--- src/rtl/ksa_shuffle.sv ---
// RC4 key-scheduling swap pass over an external 256-byte S memory.
// It assumes S starts as the identity permutation and performs one read-read-write-write swap per index.
module ksa_shuffle #(
   parameter int KEY_BYTES = 3
) (
   input  logic                   clk,
   input  logic                   reset_n,
   input  logic                   start,
   input  logic [8*KEY_BYTES-1:0] secret_key,
   output logic [7:0]             mem_addr,
   output logic [7:0]             mem_wrdata,
   output logic                   mem_wren,
   input  logic [7:0]             mem_rddata,
   output logic                   busy,
   output logic                   done
);

   typedef enum logic [2:0] {
      IDLE, READ_I, CAPT_I, READ_J, CAPT_J, WRITE_I, WRITE_J
   } state_t;

   localparam int KW = (KEY_BYTES > 1) ? $clog2(KEY_BYTES) : 1;

   state_t        state_q, state_d;
   logic [7:0]    i_q, i_d, j_q, j_d, si_q, si_d, sj_q, sj_d;
   logic [KW-1:0] kidx_q, kidx_d;
   logic          done_q, done_d;
   logic [7:0]    keyByte;

   // kidx tracks i mod KEY_BYTES incrementally so no divider is needed
   always_comb begin
      keyByte = '0;
      for (int k = 0; k < KEY_BYTES; k++) begin
         if (kidx_q == KW'(k)) keyByte = secret_key[8*(KEY_BYTES-1-k) +: 8];
      end
   end

   always_ff @(posedge clk or negedge reset_n) begin
      if (!reset_n) begin
         state_q <= IDLE;
         i_q     <= '0;
         j_q     <= '0;
         si_q    <= '0;
         sj_q    <= '0;
         kidx_q  <= '0;
         done_q  <= 1'b0;
      end else begin
         state_q <= state_d;
         i_q     <= i_d;
         j_q     <= j_d;
         si_q    <= si_d;
         sj_q    <= sj_d;
         kidx_q  <= kidx_d;
         done_q  <= done_d;
      end
   end

   always_comb begin
      state_d = state_q;
      i_d     = i_q;
      j_d     = j_q;
      si_d    = si_q;
      sj_d    = sj_q;
      kidx_d  = kidx_q;
      done_d  = done_q;
      case (state_q)
         IDLE: begin
            if (start) begin
               i_d     = '0;
               j_d     = '0;
               kidx_d  = '0;
               done_d  = 1'b0;
               state_d = READ_I;
            end
         end
         READ_I:  state_d = CAPT_I;
         CAPT_I: begin
            si_d    = mem_rddata;
            j_d     = j_q + mem_rddata + keyByte;
            state_d = READ_J;
         end
         READ_J:  state_d = CAPT_J;
         CAPT_J: begin
            sj_d    = mem_rddata;
            state_d = WRITE_I;
         end
         WRITE_I: state_d = WRITE_J;
         WRITE_J: begin
            i_d    = i_q + 8'd1;
            kidx_d = (kidx_q == KW'(KEY_BYTES-1)) ? '0 : kidx_q + 1'b1;
            // The 255->0 wrap of i ends the pass
            if (i_q == 8'hFF) begin
               done_d  = 1'b1;
               state_d = IDLE;
            end else begin
               state_d = READ_I;
            end
         end
         default: state_d = IDLE;
      endcase
   end

   always_comb begin
      mem_addr   = '0;
      mem_wrdata = '0;
      mem_wren   = 1'b0;
      case (state_q)
         READ_I:  mem_addr = i_q;
         READ_J:  mem_addr = j_q;
         WRITE_I: begin
            mem_addr   = i_q;
            mem_wrdata = sj_q;
            mem_wren   = 1'b1;
         end
         WRITE_J: begin
            mem_addr   = j_q;
            mem_wrdata = si_q;
            mem_wren   = 1'b1;
         end
         default: ;
      endcase
      busy = (state_q != IDLE);
      done = done_q;
   end

endmodule

--- config.mk ---
export PLATFORM = asap7
export DESIGN_NAME = ksa_shuffle
export DESIGN_NICKNAME = d
export VERILOG_FILES = /design/src/rtl/ksa_shuffle.sv
export SDC_FILE = /design/constraint.sdc
export NUM_CORES = 1
export LEC_CHECK = 0
export ABC_AREA = 1
export BUFFER_PORTS_ARGS = -buffer_cell BUFx2_ASAP7_75t_R
export CORE_MARGIN = 1
export CORE_UTILIZATION = 61
export CORNER = BC
export DETAILED_ROUTE_END_ITERATION = 6
export PLACE_DENSITY = 0.87
export SLEW_MARGIN = 15
export SYNTH_ARGS = -nofsm -noshare
export SYNTH_HDL_FRONTEND = slang
export SYNTH_SLANG_ARGS = --single-unit
--- constraint.sdc ---
# times in ps, capacitances in fF
create_clock -name clk -period 680 [get_ports clk]
set_input_delay 170 -clock clk [delete_from_list [all_inputs] [get_ports clk]]
set_output_delay 170 -clock clk [all_outputs]
set_load 2 [all_outputs]
==> results.md, run 1 <==
- The die covers approximately 100 sq um.
- Power spread over the standard cell area amounts to just under 7000 nW/um^2.
- The maximum clock insertion buffer count is 2.
- The number of DRC markers after the initial detailed-route iteration is 84.
- The first-pass iteration count of the detailed router is 4.
- The final hold violation count is 0.
- The startpoint identified for the worst hold timing path is j_q[2].
- Global routing used 9.38% of the available tracks across all layers.
- The number of nets in the layout is 403.
- The remaining global-route overflow is 0.
- The number of violations of the max-capacitance limit is 0.
- The H-tree depth reported by CTS is 2.
- Counting distinct cell types in the post-synthesis netlist gives 34.
- The cell leakage power is 22.5 nW.
- The post-CTS setup-driven buffer insertion count is 0.
- The worst register-to-register path begins at kidx_q[1].
- The sequential area share after synthesis is between 30% and 40%.
- The finished layout holds ~420 standard cells, fillers aside.
- In this run the remaining antenna-violating nets after routing total 0.
- Counting cells, the worst reg-to-reg path comes to 13.
- In the routed design, unresolved DRC markers number 0.
- The flow ran to the end, and the final reports show no timing, DRC or antenna violations.
- The mean routed wirelength per cell is around 1.7 um.
- The number of antenna cells inserted is 0.
- In this run the critical register-to-register path is captured at j_q[7].
- In the layout the commonest cells are BUFx2_ASAP7_75t_R (58), INVx1_ASAP7_75t_R (52), DFFASRHQNx1_ASAP7_75t_R (38), TIEHIx1_ASAP7_75t_R (38), AO21x1_ASAP7_75t_R (30).
- Clock tree synthesis inserted a total of 5 buffers.
- The capturing element type of the critical path is a primary output.
- Counting instances, the worst hold path has a depth of 1.
- The TritonCTS clock tree is built.
- STA classifies the critical path startpoint as a flip-flop.
- The layout cell share with drive strength beyond 1 is between 20% and 30%.
- The arrival time at the worst endpoint is between 200 and 250 ps.
- Between clock sinks in the finished design, the worst skew comes to 4.54 ps.
- In this run the most used layer during global routing was M2.
- The HPWL after detailed placement is 550 um.
- For flop-to-flop paths, the worst setup slack is between 300 and 400 ps.
- For this run, the number of Yosys warnings is 1.
- In this run the count of I/O pins placed on the die edge is 54.
- The worst hold path terminates at j_q[2].
- The via count of the first global-routing pass was about 2600.
- The classification of the worst-slack hold path is flip-flop to flip-flop.
- The proportion of netlist area held by the largest area contributor is a little under two fifths.
- The final count of negative-setup-slack endpoints is 0.
- In this run the vertical extent of the chip is about 9.9 um.
- The critical path class is flip-flop to primary output.
- The tree is rooted in a BUFx2_ASAP7_75t_R.
- The sequential cells in the finished layout cover a total of about 14 sq um.
- The synthesized design contains 38 register bits.
- The most common library cell in the layout ignoring fill and taps is BUFx2_ASAP7_75t_R.
- The post-synthesis area per instance is about 0.14 sq um.
- The worst-case headroom to the max-slew limit is roughly three fifths.
- The number of pins exceeding their max-slew limit in the final report came to 0.
- The number of fill cells is between 300 and 400.
- The via-per-instance ratio is 6.45.
- In this run the worst path has a maximum fanout of 11.
- From synthesis to final layout, the design area changed by 16.9%.
- The cell count after placement is a little over 400.
- The number of gates resized after CTS is 0.
- For this run, global-route usage on M3 was measured as 18.4%.
- The count of hold buffers inserted by post-cts repair is 0.
- The row count is 28.
- Summed over all instances, the cell type with the most area after synthesis is DFFASRHQNx1_ASAP7_75t_R.
- In the synthesized netlist the dominant register cell turns out to be DFFASRHQNx1_ASAP7_75t_R.
- The overall via count from detail_route is about 2700.
- The final estimated routing congestion in global placement is roughly 0.51.
- The required time of the critical path is 510 ps.
- The aggregate routed wire length is approximately 700 um.
- The number of clock sinks seen by CTS is 38.
- The clock period could shrink to approximately 420 ps.
- The maximum number of pins on one net before global-route repair is 39.
- The worst supply voltage drop on vdd is 2.02 mV.
- The core region is between 50 and 60 sq um.
- In the final timing run, aggregate negative setup slack is 0 ps.
- For the worst-skew pair, the clock arrives at the later sink with an insertion delay of 41 ps.
- In the final layout, the multi-input gates occupy between 15 and 20 sq um.
- The count of buffers from port buffering is 53.
- Setup repair after global routing left no endpoint under its margin.
- The starting density of the core is a little under two thirds.
- The first global-routing pass estimated 1.18 mm of wire.
- The detailed router put a total of around 220 um of wire on M2.
- The number of cells produced by synthesis is ~270.
- The clock-pin slew on the worst setup and hold paths is around 29 ps.
- In the global route stage, M4 resource usage came out at between 4 and 5%.
- From left edge to right edge, the die measures about 10 um.
- The M4 wirelength from detailed routing is between 100 and 150 um.
- The post-route fraction of the period consumed by the critical path is approximately three fifths.
- At the pin with the least slew margin, the transition time is roughly 130 ps.
- After synthesis, the share of flip-flops with an asynchronous set or reset is 100%.
- Ranked by total cell area, the synthesized netlist is headed by DFFASRHQNx1_ASAP7_75t_R (38%), AO21x1_ASAP7_75t_R (6.9%), AO32x1_ASAP7_75t_R (6.8%), NOR2x1_ASAP7_75t_R (6.5%), INVx1_ASAP7_75t_R (6.0%).
- Global routing consumed, on the M2 layer, roughly a fifth of the routing resources.
- Detailed routing placed a total of 342 um of wire on M3.
- Timing would allow up to around 2400 MHz.
- The cell area after technology mapping is ~38 sq um.
-- per-stage QoR --
stage | instance area (sq um) | setup slack, ps | utilization [%] | power [mW] | hold slack, ps
2_1_floorplan | 39.4 | 303 | - | 0.236 | 36.4
3_3_place_gp | 43.5 | 286 | 73.4 | 0.251 | 38.2
3_5_place_dp | 43.5 | 281 | 73.4 | 0.254 | 38.0
4_1_cts | 44.2 | 269 | 74.6 | 0.300 | 38.6
5_1_grt | 44.2 | 257 | 74.6 | 0.311 | 40.4
6_report | 44.2 | 264 | 74.6 | 0.300 | 38.8
-- cells in the mapped netlist (2+ instances only) --
cell / number
BUFx2_ASAP7_75t_R: 3
AND2x2_ASAP7_75t_R: 5
AO32x1_ASAP7_75t_R: 22
OAI22x1_ASAP7_75t_R: 3
BUFx6f_ASAP7_75t_R: 5
AO21x2_ASAP7_75t_R: 3
DFFASRHQNx1_ASAP7_75t_R: 38
NOR2x2_ASAP7_75t_R: 4
AO21x1_ASAP7_75t_R: 30
OR2x2_ASAP7_75t_R: 2
FAx1_ASAP7_75t_R: 8
AOI21x1_ASAP7_75t_R: 7
INVx1_ASAP7_75t_R: 52
NOR2x1_ASAP7_75t_R: 28
AO22x1_ASAP7_75t_R: 6
AOI221x1_ASAP7_75t_R: 2
NAND2x1_ASAP7_75t_R: 9
INVx2_ASAP7_75t_R: 5
AND3x1_ASAP7_75t_R: 5
OAI21x1_ASAP7_75t_R: 8
NAND2x2_ASAP7_75t_R: 2
OA22x2_ASAP7_75t_R: 2
XOR2x2_ASAP7_75t_R: 9
AND2x4_ASAP7_75t_R: 3
NAND3x1_ASAP7_75t_R: 4
-- state kept, by name (all words and copies together), names as in the netlist --
register,cells
done,1
i_q,8
j_q,8
kidx_q,2
si_q,8
sj_q,8
state_q,3
-- report_power, final --
part	switching (mW)	internal (mW)	total, mW	leakage (nW)
Combinational	0.0851	0.0750	0.160	17.6
Sequential	0.00880	0.0836	0.0924	4.39
Clock	0.0293	0.0182	0.0475	0.468
-- area by class of cell --
cell class | count | area share, %
multi-input combinational | 167 | 43.8
sequential | 38 | 32.6
timing repair buffer | 53 | 8.75
inverter | 57 | 5.81
tie | 38 | 3.76
tap | 56 | 3.70
clock buffer | 6 | 1.22
clock inverter | 2 | 0.330
-- critical path: stages (launching register included) --
cell and delay [ps]:
DFFASRHQNx1_ASAP7_75t_R 72, INVx1_ASAP7_75t_R 41, AND3x1_ASAP7_75t_R 28, AO21x1_ASAP7_75t_R 23
AO32x1_ASAP7_75t_R 22, BUFx2_ASAP7_75t_R 16
-- how the worst max path moves through the flow --
stage	startpoint	endpoint	slack, ps	depth (start not counted)
CTS	state_q[0]	mem_addr[2]	269	5
detailed placement	secret_key[17]	j_q[7]	281	12
floorplan	secret_key[17]	j_q[5]	303	10
global placement	secret_key[17]	j_q[7]	286	12
global route	state_q[0]	mem_addr[3]	257	5
finish	state_q[0]	mem_addr[0]	264	5
-- kinds of logic after synthesis --
family / Yosys count / synth area share [%]
AOI/OAI and AO/OA: 84 / 24.7
buffers and inverters: 68 / 10.5
and+or+nand+nor: 64 / 17.6
DFF: 38 / 38.1
xor gates and xnor gates: 10 / 4.28
adders and majority gates: 9 / 4.67
other: 1 / 0.116
-- routing by layer --
layer	share of wire (%)	up-vias
M3	49	236
M6	0	0
M1	-	1025
M2	32	1403
M5	2.7	0
M7	0	-
M4	17	24
Power figures use the tool's default switching activity.
==> run 2, diff against run 1 <==
--- a/config.mk
+++ b/config.mk
@@ -8,10 +8,10 @@
 export ABC_AREA = 1
 export BUFFER_PORTS_ARGS = -buffer_cell BUFx2_ASAP7_75t_R
 export CORE_MARGIN = 1
-export CORE_UTILIZATION = 61
+export CORE_UTILIZATION = 51
 export CORNER = BC
 export DETAILED_ROUTE_END_ITERATION = 6
-export PLACE_DENSITY = 0.87
+export PLACE_DENSITY = 0.78
 export SLEW_MARGIN = 15
 export SYNTH_ARGS = -nofsm -noshare
 export SYNTH_HDL_FRONTEND = slang
==> constraint.sdc (replaced) <==
# times in ps, capacitances in fF
create_clock -name clk -period 380 [get_ports clk]
set_input_delay 95 -clock clk [delete_from_list [all_inputs] [get_ports clk]]
set_output_delay 95 -clock clk [all_outputs]
set_load 2 [all_outputs]
==> run 2 against run 1 <==
- non-clock buffer count unchanged
- clock-buffer cell count unchanged
- cell area up 0.40%
- sequential cell count unchanged
- first-iteration DRC count down 40%
- hold slack worse by 0.13 ps
- sequential share of layout area down 0.13 points
- combinational power up 79%
- clock power up 81%
- global-route usage down 1.1 points
- largest cell class unchanged
- highest routed layer unchanged
==> results.md, run 2 (same netlist as run 1, synthesis figures left out) <==
- The flow ran to the end, and the final reports show no timing, DRC or antenna violations.
- The number of pins exceeding their max-slew limit in the final report is 0 (unchanged).
- After layout, the worst path uses about nine tenths of the clock period.
- The M2 track utilization from global routing is 18.0% (-2.8 points).
- The clock-pin slew on the worst setup and hold paths is 28 ps (about the same).
- The areal power density over the cells is 12100 nW/um^2 (+78%).
- The required time of the critical path is 285 ps (-225 ps).
- The most common library cell in the layout ignoring fill and taps is BUFx2_ASAP7_75t_R.
- The worst-case headroom to the max-slew limit is 57.0% (-3.8 points).
- The row count is 31 (+11%).
- The maximum number of pins on one net before global-route repair is 39 (unchanged).
- The final cell utilization of the core is 62.1% (-13 points).
- The count of pins on the block boundary is 54 (unchanged).
- The number of buffers created by CTS is 5 (unchanged).
- The maximum operating frequency is 2950 MHz.
- The worst setup path is captured at a primary output.
- By startpoint and endpoint, the worst setup path is classified as flip-flop to primary output.
- The peak fanout along the critical path is 11 (unchanged).
- The number of nets in the layout is 403 (unchanged).
- The number of gates resized after CTS came to 0 (unchanged).
- The arrival time at the worst endpoint is 243 ps (-2 ps).
- The slew at the pin closest to its max-slew limit is 138 ps (+12.1 ps).
- The starting density of the core is 52.9% (-11 points).
- The post-CTS setup-driven buffer insertion count came to 0 (unchanged).
- The number of DRC markers after the initial detailed-route iteration is 50 (-40%).
- In this run the worst setup path terminates at mem_addr[6].
- The clock insertion delay at the later pin of the skew report is 39 ps (about the same).
- The overall via count from detail_route is 2700 (+0.45%).
- The M3 routing resource usage after global routing was 17.4% (-1.1 points).
- The global routing stage identified its most utilized layer as M2.
- Leaving out fill and tap cells, the most frequent cells in the layout are BUFx2_ASAP7_75t_R (58), INVx1_ASAP7_75t_R (52), DFFASRHQNx1_ASAP7_75t_R (38), TIEHIx1_ASAP7_75t_R (38), AO21x1_ASAP7_75t_R (30).
- TritonCTS built the clock tree.
- The aggregate negative setup slack came to 0 ps (unchanged).
- The final hold violation count is 0 (unchanged).
- The H-tree depth reported by CTS is 2 (unchanged).
- STA classifies the critical path startpoint as a flip-flop.
- The HPWL after detailed placement is 569 um (+3.5%).
- The number of clock sinks seen by CTS is 38 (unchanged).
- Setup repair after global routing left no endpoint under its margin.
- The count of buffers from port buffering was 53 (unchanged).
- The worst supply voltage drop on vdd is 4.31 mV (+110%).
- The tightest hold margin is 38.7 ps (-0.134 ps).
- The mean routed wirelength per cell is 1.71 um (+2.1%).
- The instance area at placement is 43.7 sq um (+0.40%).
- The via-per-instance ratio is 6.38 (-0.98%).
- The worst setup path startpoint is state_q[0].
- The cell leakage power is 22.5 nW (unchanged).
- The number of violations of the max-capacitance limit is 0 (unchanged).
- Relative to the synthesized area, the layout overhead comes to 17.4%.
- The remaining global-route overflow came to 0 (unchanged).
- The endpoint identified for the worst register-to-register timing path is j_q[7].
- The launching point of the worst reg2reg path is kidx_q[1].
- The final count of negative-setup-slack endpoints is 0 (unchanged).
- The post-layout instance area was 44.3 sq um (+0.40%).
- The number of antenna cells inserted is 0 (unchanged).
- The global-route wire length before repair is 1.19 mm (+0.93%).
- The tightest min-delay check is of the flip-flop to flip-flop type.
- The aggregate routed wire length came to 725 um (+3.6%).
- The clock root buffer master is BUFx2_ASAP7_75t_R.
- The setup clock skew after layout came to 3.35 ps (-1.18 ps).
- The first-pass iteration count of the detailed router is 2 (-2).
- The internal reg-to-reg setup slack came to 46 ps (-301 ps).
- The final estimated routing congestion in global placement is 0.509 (-0.33%).
- The horizontal extent of the die came to 10.6 um (+7.5%).
- The number of DRC violations after detailed routing came to 0 (unchanged).
- The M4 capacity usage during global routing is 2.47% (-1.5 points).
- The via count of the first global-routing pass is 2637 (+2.9%).
- The origin of the worst min-delay path is j_q[2].
- The core region area came to 71.4 sq um (+21%).
- The global-route usage over all layers came to 8.30% (-1.1 points).
- The number of cells traversed by the worst register-to-register path came to 13 (unchanged).
- The count of hold buffers inserted by post-cts repair came to 0 (unchanged).
- The maximum clock insertion buffer count was 2 (unchanged).
- The worst path needs approximately 340 ps of the cycle, external delays included.
- The number of nets with antenna violations after detailed routing is 0 (unchanged).
- The layout cell share with drive strength beyond 1 was 27.7% (unchanged).
- The die height is 10.6 um (+7.5%).
- The overall die area is 112 sq um (+15%).
## run 2: cell counts in the layout (fill, tap and decap cells not counted)
Identical to the previous run, type by type.
## run 2: routing by layer
| metal | up-vias | wire length [um] | part of all wire [%] |
|---|---|---|---|
| M1 | 1025 | - | - |
| M2 | 1455 | 242 | 33 |
| M3 | 184 | 369 | 51 |
| M4 | 36 | 85 | 12 |
| M5 | 0 | 27 | 3.7 |
| M6 | 0 | 0 | 0 |
| M7 | - | 0 | 0 |
## run 2: area by class of cell
cell class,instances,area [sq um]
fillers,406,27.1
multi-input cells,167,19.3
flip-flops and latches,38,14.4
repair buffers,53,3.86
inverters,57,2.57
well taps,62,1.81
tie cells,38,1.66
clock buffers,6,0.539
clock inverters,2,0.146
## run 2: power breakdown
| group | leakage [nW] | internal [mW] | total [mW] | switching, mW |
|---|---|---|---|---|
| registers | 4.39 | 0.150 | 0.165 | 0.0153 |
| logic | 17.6 | 0.134 | 0.286 | 0.152 |
| clock network | 0.468 | 0.0326 | 0.0858 | 0.0532 |
## run 2: worst min path at each step
stage,cells past startpoint,endpoint
after floorplan,1,j_q[2]
after global placement,1,j_q[2]
after detailed placement,1,j_q[2]
final,1,j_q[2]
after CTS,1,j_q[2]
after global routing,1,j_q[2]
## run 2: worst max-delay path: stages (launching register included)
cell and delay, ps:
DFFASRHQNx1_ASAP7_75t_R 72, INVx1_ASAP7_75t_R 40, AND3x1_ASAP7_75t_R 28, AO21x1_ASAP7_75t_R 23
AO32x1_ASAP7_75t_R 22, BUFx2_ASAP7_75t_R 16
## run 2: per-stage QoR
step / worst slack, ps / power, mW / std cells
after floorplan: 78.2 / 0.422 / 311
after global placement: 57.6 / 0.450 / 415
after detailed placement: 51.6 / 0.455 / 415
after CTS: 45.0 / 0.537 / 423
after global routing: 33.4 / 0.555 / 423
final: 41.5 / 0.537 / 423
==> run 3, diff against run 2 <==
--- a/config.mk
+++ b/config.mk
@@ -5,12 +5,12 @@
 export SDC_FILE = /design/constraint.sdc
 export NUM_CORES = 1
 export LEC_CHECK = 0
-export ABC_AREA = 1
 export BUFFER_PORTS_ARGS = -buffer_cell BUFx2_ASAP7_75t_R
 export CORE_MARGIN = 1
 export CORE_UTILIZATION = 51
 export CORNER = BC
 export DETAILED_ROUTE_END_ITERATION = 6
+export GPL_ROUTABILITY_DRIVEN = 0
 export PLACE_DENSITY = 0.78
 export SLEW_MARGIN = 15
 export SYNTH_ARGS = -nofsm -noshare
==> run 3 against run 2 <==
- area after synthesis shrank 3.7%
- synthesized cell count shrank 8.0%
- clock power shrank 6.3%
- final cell count shrank 4.5%
==> results.md, run 3 <==
- The capturing element type of the critical path is a flip-flop.
- The share of async-settable or async-resettable flops after synthesis is 100% (unchanged).
- The post-synthesis area per instance came to 0.144 sq um (+4.7%).
- The mean routed wirelength per cell is 1.63 um (-5.1%).
- The first-pass iteration count of the detailed router was 3 (+1).
- The area growth from synthesis to final layout is 20.6%.
- The final count of negative-setup-slack endpoints is 0 (unchanged).
- The global-route usage over all layers was 7.82% (-0.48 points).
- The areal power density over the cells was 24600 nW/um^2 (+100%).
- The global-route wire length before repair is 1.11 mm (-6.3%).
- The number of fill cells is 381 (-6.2%).
- Traced cell by cell, the critical path runs through BUFx6f > INVx1 > AO21x1 > AO22x1 > FAx1 > INVx1 > NAND2x1 > INVx1 > FAx1 > MAJx2 > OA21x2 > MAJx2 > MAJx2 > XNOR2x2 > OAI22x1.
- Setup repair after global routing left no endpoint under its margin.
- The time the final worst path needs with I/O delays and setup was 345 ps (+6.47 ps).
- The core region area is 67.8 sq um (-5.1%).
- The most common cell in the synthesized netlist is DFFASRHQNx1_ASAP7_75t_R.
- On the critical path the largest part of the delay comes from adder cells.
- The aggregate routed wire length is 657 um (-9.4%).
- The clock-pin slew on the worst setup and hold paths is 32 ps (+4 ps).
- The prevailing post-synth register cell is DFFASRHQNx1_ASAP7_75t_R.
- The number of cells traversed by the worst register-to-register path was 15 (+2).
- The critical path launch point type is a flip-flop.
- The count of state elements after synthesis came to 38 (unchanged).
- The number of nets with antenna violations after detailed routing is 0 (unchanged).
- The maximum operating frequency was 2900 MHz (-1.9%).
- The proportion of netlist area held by the largest area contributor is 39.6% (+1.5 points).
- The worst-case headroom to the max-slew limit is 60.8% (+3.8 points).
- The number of buffers and inverters on the critical path is 4 (+2).
- The clock insertion delay at the later pin of the skew report is 41 ps (+2 ps).
- The final hold violation count is 0 (unchanged).
- The H-tree depth reported by CTS is 2 (unchanged).
- The maximum clock insertion buffer count came to 2 (unchanged).
- The number of antenna cells inserted was 0 (unchanged).
- The clock root buffer master is BUFx2_ASAP7_75t_R.
- The die height is 10.4 um (-1.5%).
- The worst supply voltage drop on vdd is 5.98 mV (+39%).
- The destination of the worst register-to-register timing path is j_q[7].
- The internal reg-to-reg setup slack is 35 ps (-11 ps).
- The flow ran to the end, and the final reports show no timing, DRC or antenna violations.
- The count of pins on the block boundary is 54 (unchanged).
- The peak fanout along the critical path is 10 (-1).
- Sorting the synthesized cells by how often they occur yields DFFASRHQNx1_ASAP7_75t_R (38), AO21x1_ASAP7_75t_R (34), INVx1_ASAP7_75t_R (23), OAI22x1_ASAP7_75t_R (22), NOR2x1_ASAP7_75t_R (19).
- The horizontal extent of the die is 10.4 um (-1.5%).
- The number of DRC markers after the initial detailed-route iteration is 60 (+20%).
- The layout cell share with drive strength beyond 1 came to 34.3% (+6.6 points).
- The slew at the pin closest to its max-slew limit is 126 ps (-12.1 ps).
- The longest individual stage delay on the worst path came to 46 ps (-26 ps).
- The number of cells produced by synthesis is 252 (-8.0%).
- The TritonCTS clock tree is built.
- In this run the most critical hold path is launched from done.
- The count of distinct cell types in the synthesized netlist is 30 (-12%).
- The cell count after placement is 394 (-5.1%).
- The count of hold buffers inserted by post-cts repair is 0 (unchanged).
- The number of pins exceeding their max-slew limit in the final report was 0 (unchanged).
- The cell count of the worst hold path was 1 (unchanged).
- The number of DRC violations after detailed routing came to 0 (unchanged).
- The sequential area share after synthesis is 39.6% (+1.5 points).
- The cell with the largest stage delay on the worst path is DFFASRHQNx1_ASAP7_75t_R.
- The maximum number of pins on one net before global-route repair was 39 (unchanged).
- The starting density of the core is 53.7% (+0.76 points).
- The row count came to 30 (-3.2%).
- The overall die area was 109 sq um (-3.0%).
- The via-per-instance ratio is 6.39 (about the same).
- The worst register-to-register path begins at kidx_q[1].
- The final non-filler cell total was 404 (-4.5%).
- The remaining global-route overflow is 0 (unchanged).
- The arrival time at the worst endpoint is 372 ps (+129 ps).
- The number of violations of the max-capacitance limit was 0 (unchanged).
- The required time of the critical path came to 407 ps (+122 ps).
- The destination of the worst hold path is done.
- The total of warnings raised by yosys came to 1 (unchanged).
- The total power after layout was 1.08 mW (+100%).
- The post-route fraction of the period consumed by the critical path is 90.8% (+1.7 points).
- The footprint of the flip-flops and latches is 14.4 sq um (unchanged).
- The cell area after technology mapping was 36.4 sq um (-3.7%).
- The critical path is of the flip-flop to flip-flop type.
- The number of buffers created by CTS is 5 (unchanged).
- The critical path depth is 15 (+10).
- Leaving out fill and tap cells, the most frequent cells in the layout are BUFx2_ASAP7_75t_R (58), DFFASRHQNx1_ASAP7_75t_R (38), TIEHIx1_ASAP7_75t_R (38).
- DFFASRHQNx1_ASAP7_75t_R takes more of the synthesized area than any other cell.
- The HPWL after detailed placement came to 518 um (-9.0%).
- The number of nets in the layout is 386 (-4.2%).
- The overall via count from detail_route is 2581 (-4.4%).
- The worst hold path belongs to the class flip-flop to flip-flop.
- The number of gates resized after CTS is 0 (unchanged).
- The multi-input gate area in the final layout is 19.7 sq um (+1.7%).
- The via count of the first global-routing pass came to 2518 (-4.5%).
- Ranked by total cell area, the synthesized netlist is headed by DFFASRHQNx1_ASAP7_75t_R (40%), OAI22x1_ASAP7_75t_R (8.8%), AO21x1_ASAP7_75t_R (8.2%), NOR2x1_ASAP7_75t_R (4.6%), FAx1_ASAP7_75t_R (4.5%).
- The cell leakage power is 22.1 nW (-1.7%).
- The count of buffers from port buffering is 53 (unchanged).
- The library cell used most frequently in the layout, excluding fill and tap cells, is BUFx2_ASAP7_75t_R.
- The number of clock sinks seen by CTS is 38 (unchanged).
- The setup clock skew after layout came to 4.96 ps (+1.61 ps).
## run 3: cell count changes after synthesis, moves of 6 or more
cell / delta
AND2x2_ASAP7_75t_R: +9
AO32x1_ASAP7_75t_R: -21
AOI21x1_ASAP7_75t_R: -7
BUFx2_ASAP7_75t_R: +10
INVx1_ASAP7_75t_R: -29
NOR2x1_ASAP7_75t_R: -9
OAI22x1_ASAP7_75t_R: +19
OR3x1_ASAP7_75t_R: +8
XNOR2x2_ASAP7_75t_R: +10
XOR2x2_ASAP7_75t_R: -6
## run 3: area by class of cell
type                            count  area share [%]
Multi-Input combinational cell    174            44.9
Timing Repair Buffer               62            10.7
Clock buffer                        5           0.831
Inverter                           24            2.43
Tap cell                           60            3.99
Tie cell                           38            3.79
Clock inverter                      3           0.565
Sequential cell                    38            32.8
## run 3: worst register-to-register path, stage by stage, from the launching register on
cell and delay (ps):
DFFASRHQNx1_ASAP7_75t_R 46, BUFx6f_ASAP7_75t_R 17, INVx1_ASAP7_75t_R 17, AO21x1_ASAP7_75t_R 19, AO22x1_ASAP7_75t_R 22, FAx1_ASAP7_75t_R 43, INVx1_ASAP7_75t_R 13, NAND2x1_ASAP7_75t_R 9
INVx1_ASAP7_75t_R 12, FAx1_ASAP7_75t_R 20, MAJx2_ASAP7_75t_R 27, OA21x2_ASAP7_75t_R 19, MAJx2_ASAP7_75t_R 20, MAJx2_ASAP7_75t_R 20, XNOR2x2_ASAP7_75t_R 19, OAI22x1_ASAP7_75t_R 10
## run 3: through the flow
| stage | area, sq um | setup TNS, ps | hold slack, ps | utilization [%] | setup slack [ps] |
|---|---|---|---|---|---|
| finish | 43.9 | 0 | 39.6 | 64.7 | 35.1 |
| global route | 43.9 | 0 | 41.0 | 64.7 | 21.7 |
| CTS | 43.7 | 0 | 39.5 | 64.4 | 14.6 |
| detailed placement | 43.0 | -2.89 | 38.7 | 63.5 | -2.89 |
| global placement | 43.0 | 0 | 38.1 | 63.5 | 3.21 |
| floorplan | 38.0 | 0 | 36.9 | - | 12.7 |
## run 3: logic make-up (layout without fill, tap and decap cells)
group,after synthesis,after routing,synth area share [%]
buf+inv,39,94,6.17
flops,38,38,39.6
fa+ha+maj,12,12,5.93
other cells,1,38,0.120
xor+xnor,13,13,5.73
simple gates,67,67,16.6
compound gates,82,82,25.9
## run 3: metal layers
layer	wire length, um	global-route usage (%)	vias up	part of all wire, %
M7	0	0	-	0
M6	0	0	0	0
M5	30	3.13	0	4.6
M4	71	3.42	29	11
M3	325	15.3	147	49
M2	229	16.7	1412	35
M1	-	-	993	-
## run 3: what timing repair did
action,in CTS,in global routing
hold endpoints to repair,0,0
setup buffers,0,2
setup endpoints to repair,0,1
## run 3: power by group
group          total, mW  internal (mW)  switching [mW]
registers          0.281          0.210          0.0704
clock network     0.0804         0.0232          0.0572
logic              0.719          0.383           0.336
## run 3: how the worst max path moves through the flow
stage	slack, ps	to	start
detailed placement	-3	j_q[7]	secret_key[17]
finish	35	j_q[7]	kidx_q[1]
floorplan	13	j_q[7]	secret_key[17]
global route	22	j_q[7]	kidx_q[1]
CTS	15	j_q[7]	kidx_q[1]
global placement	3	j_q[7]	secret_key[17]
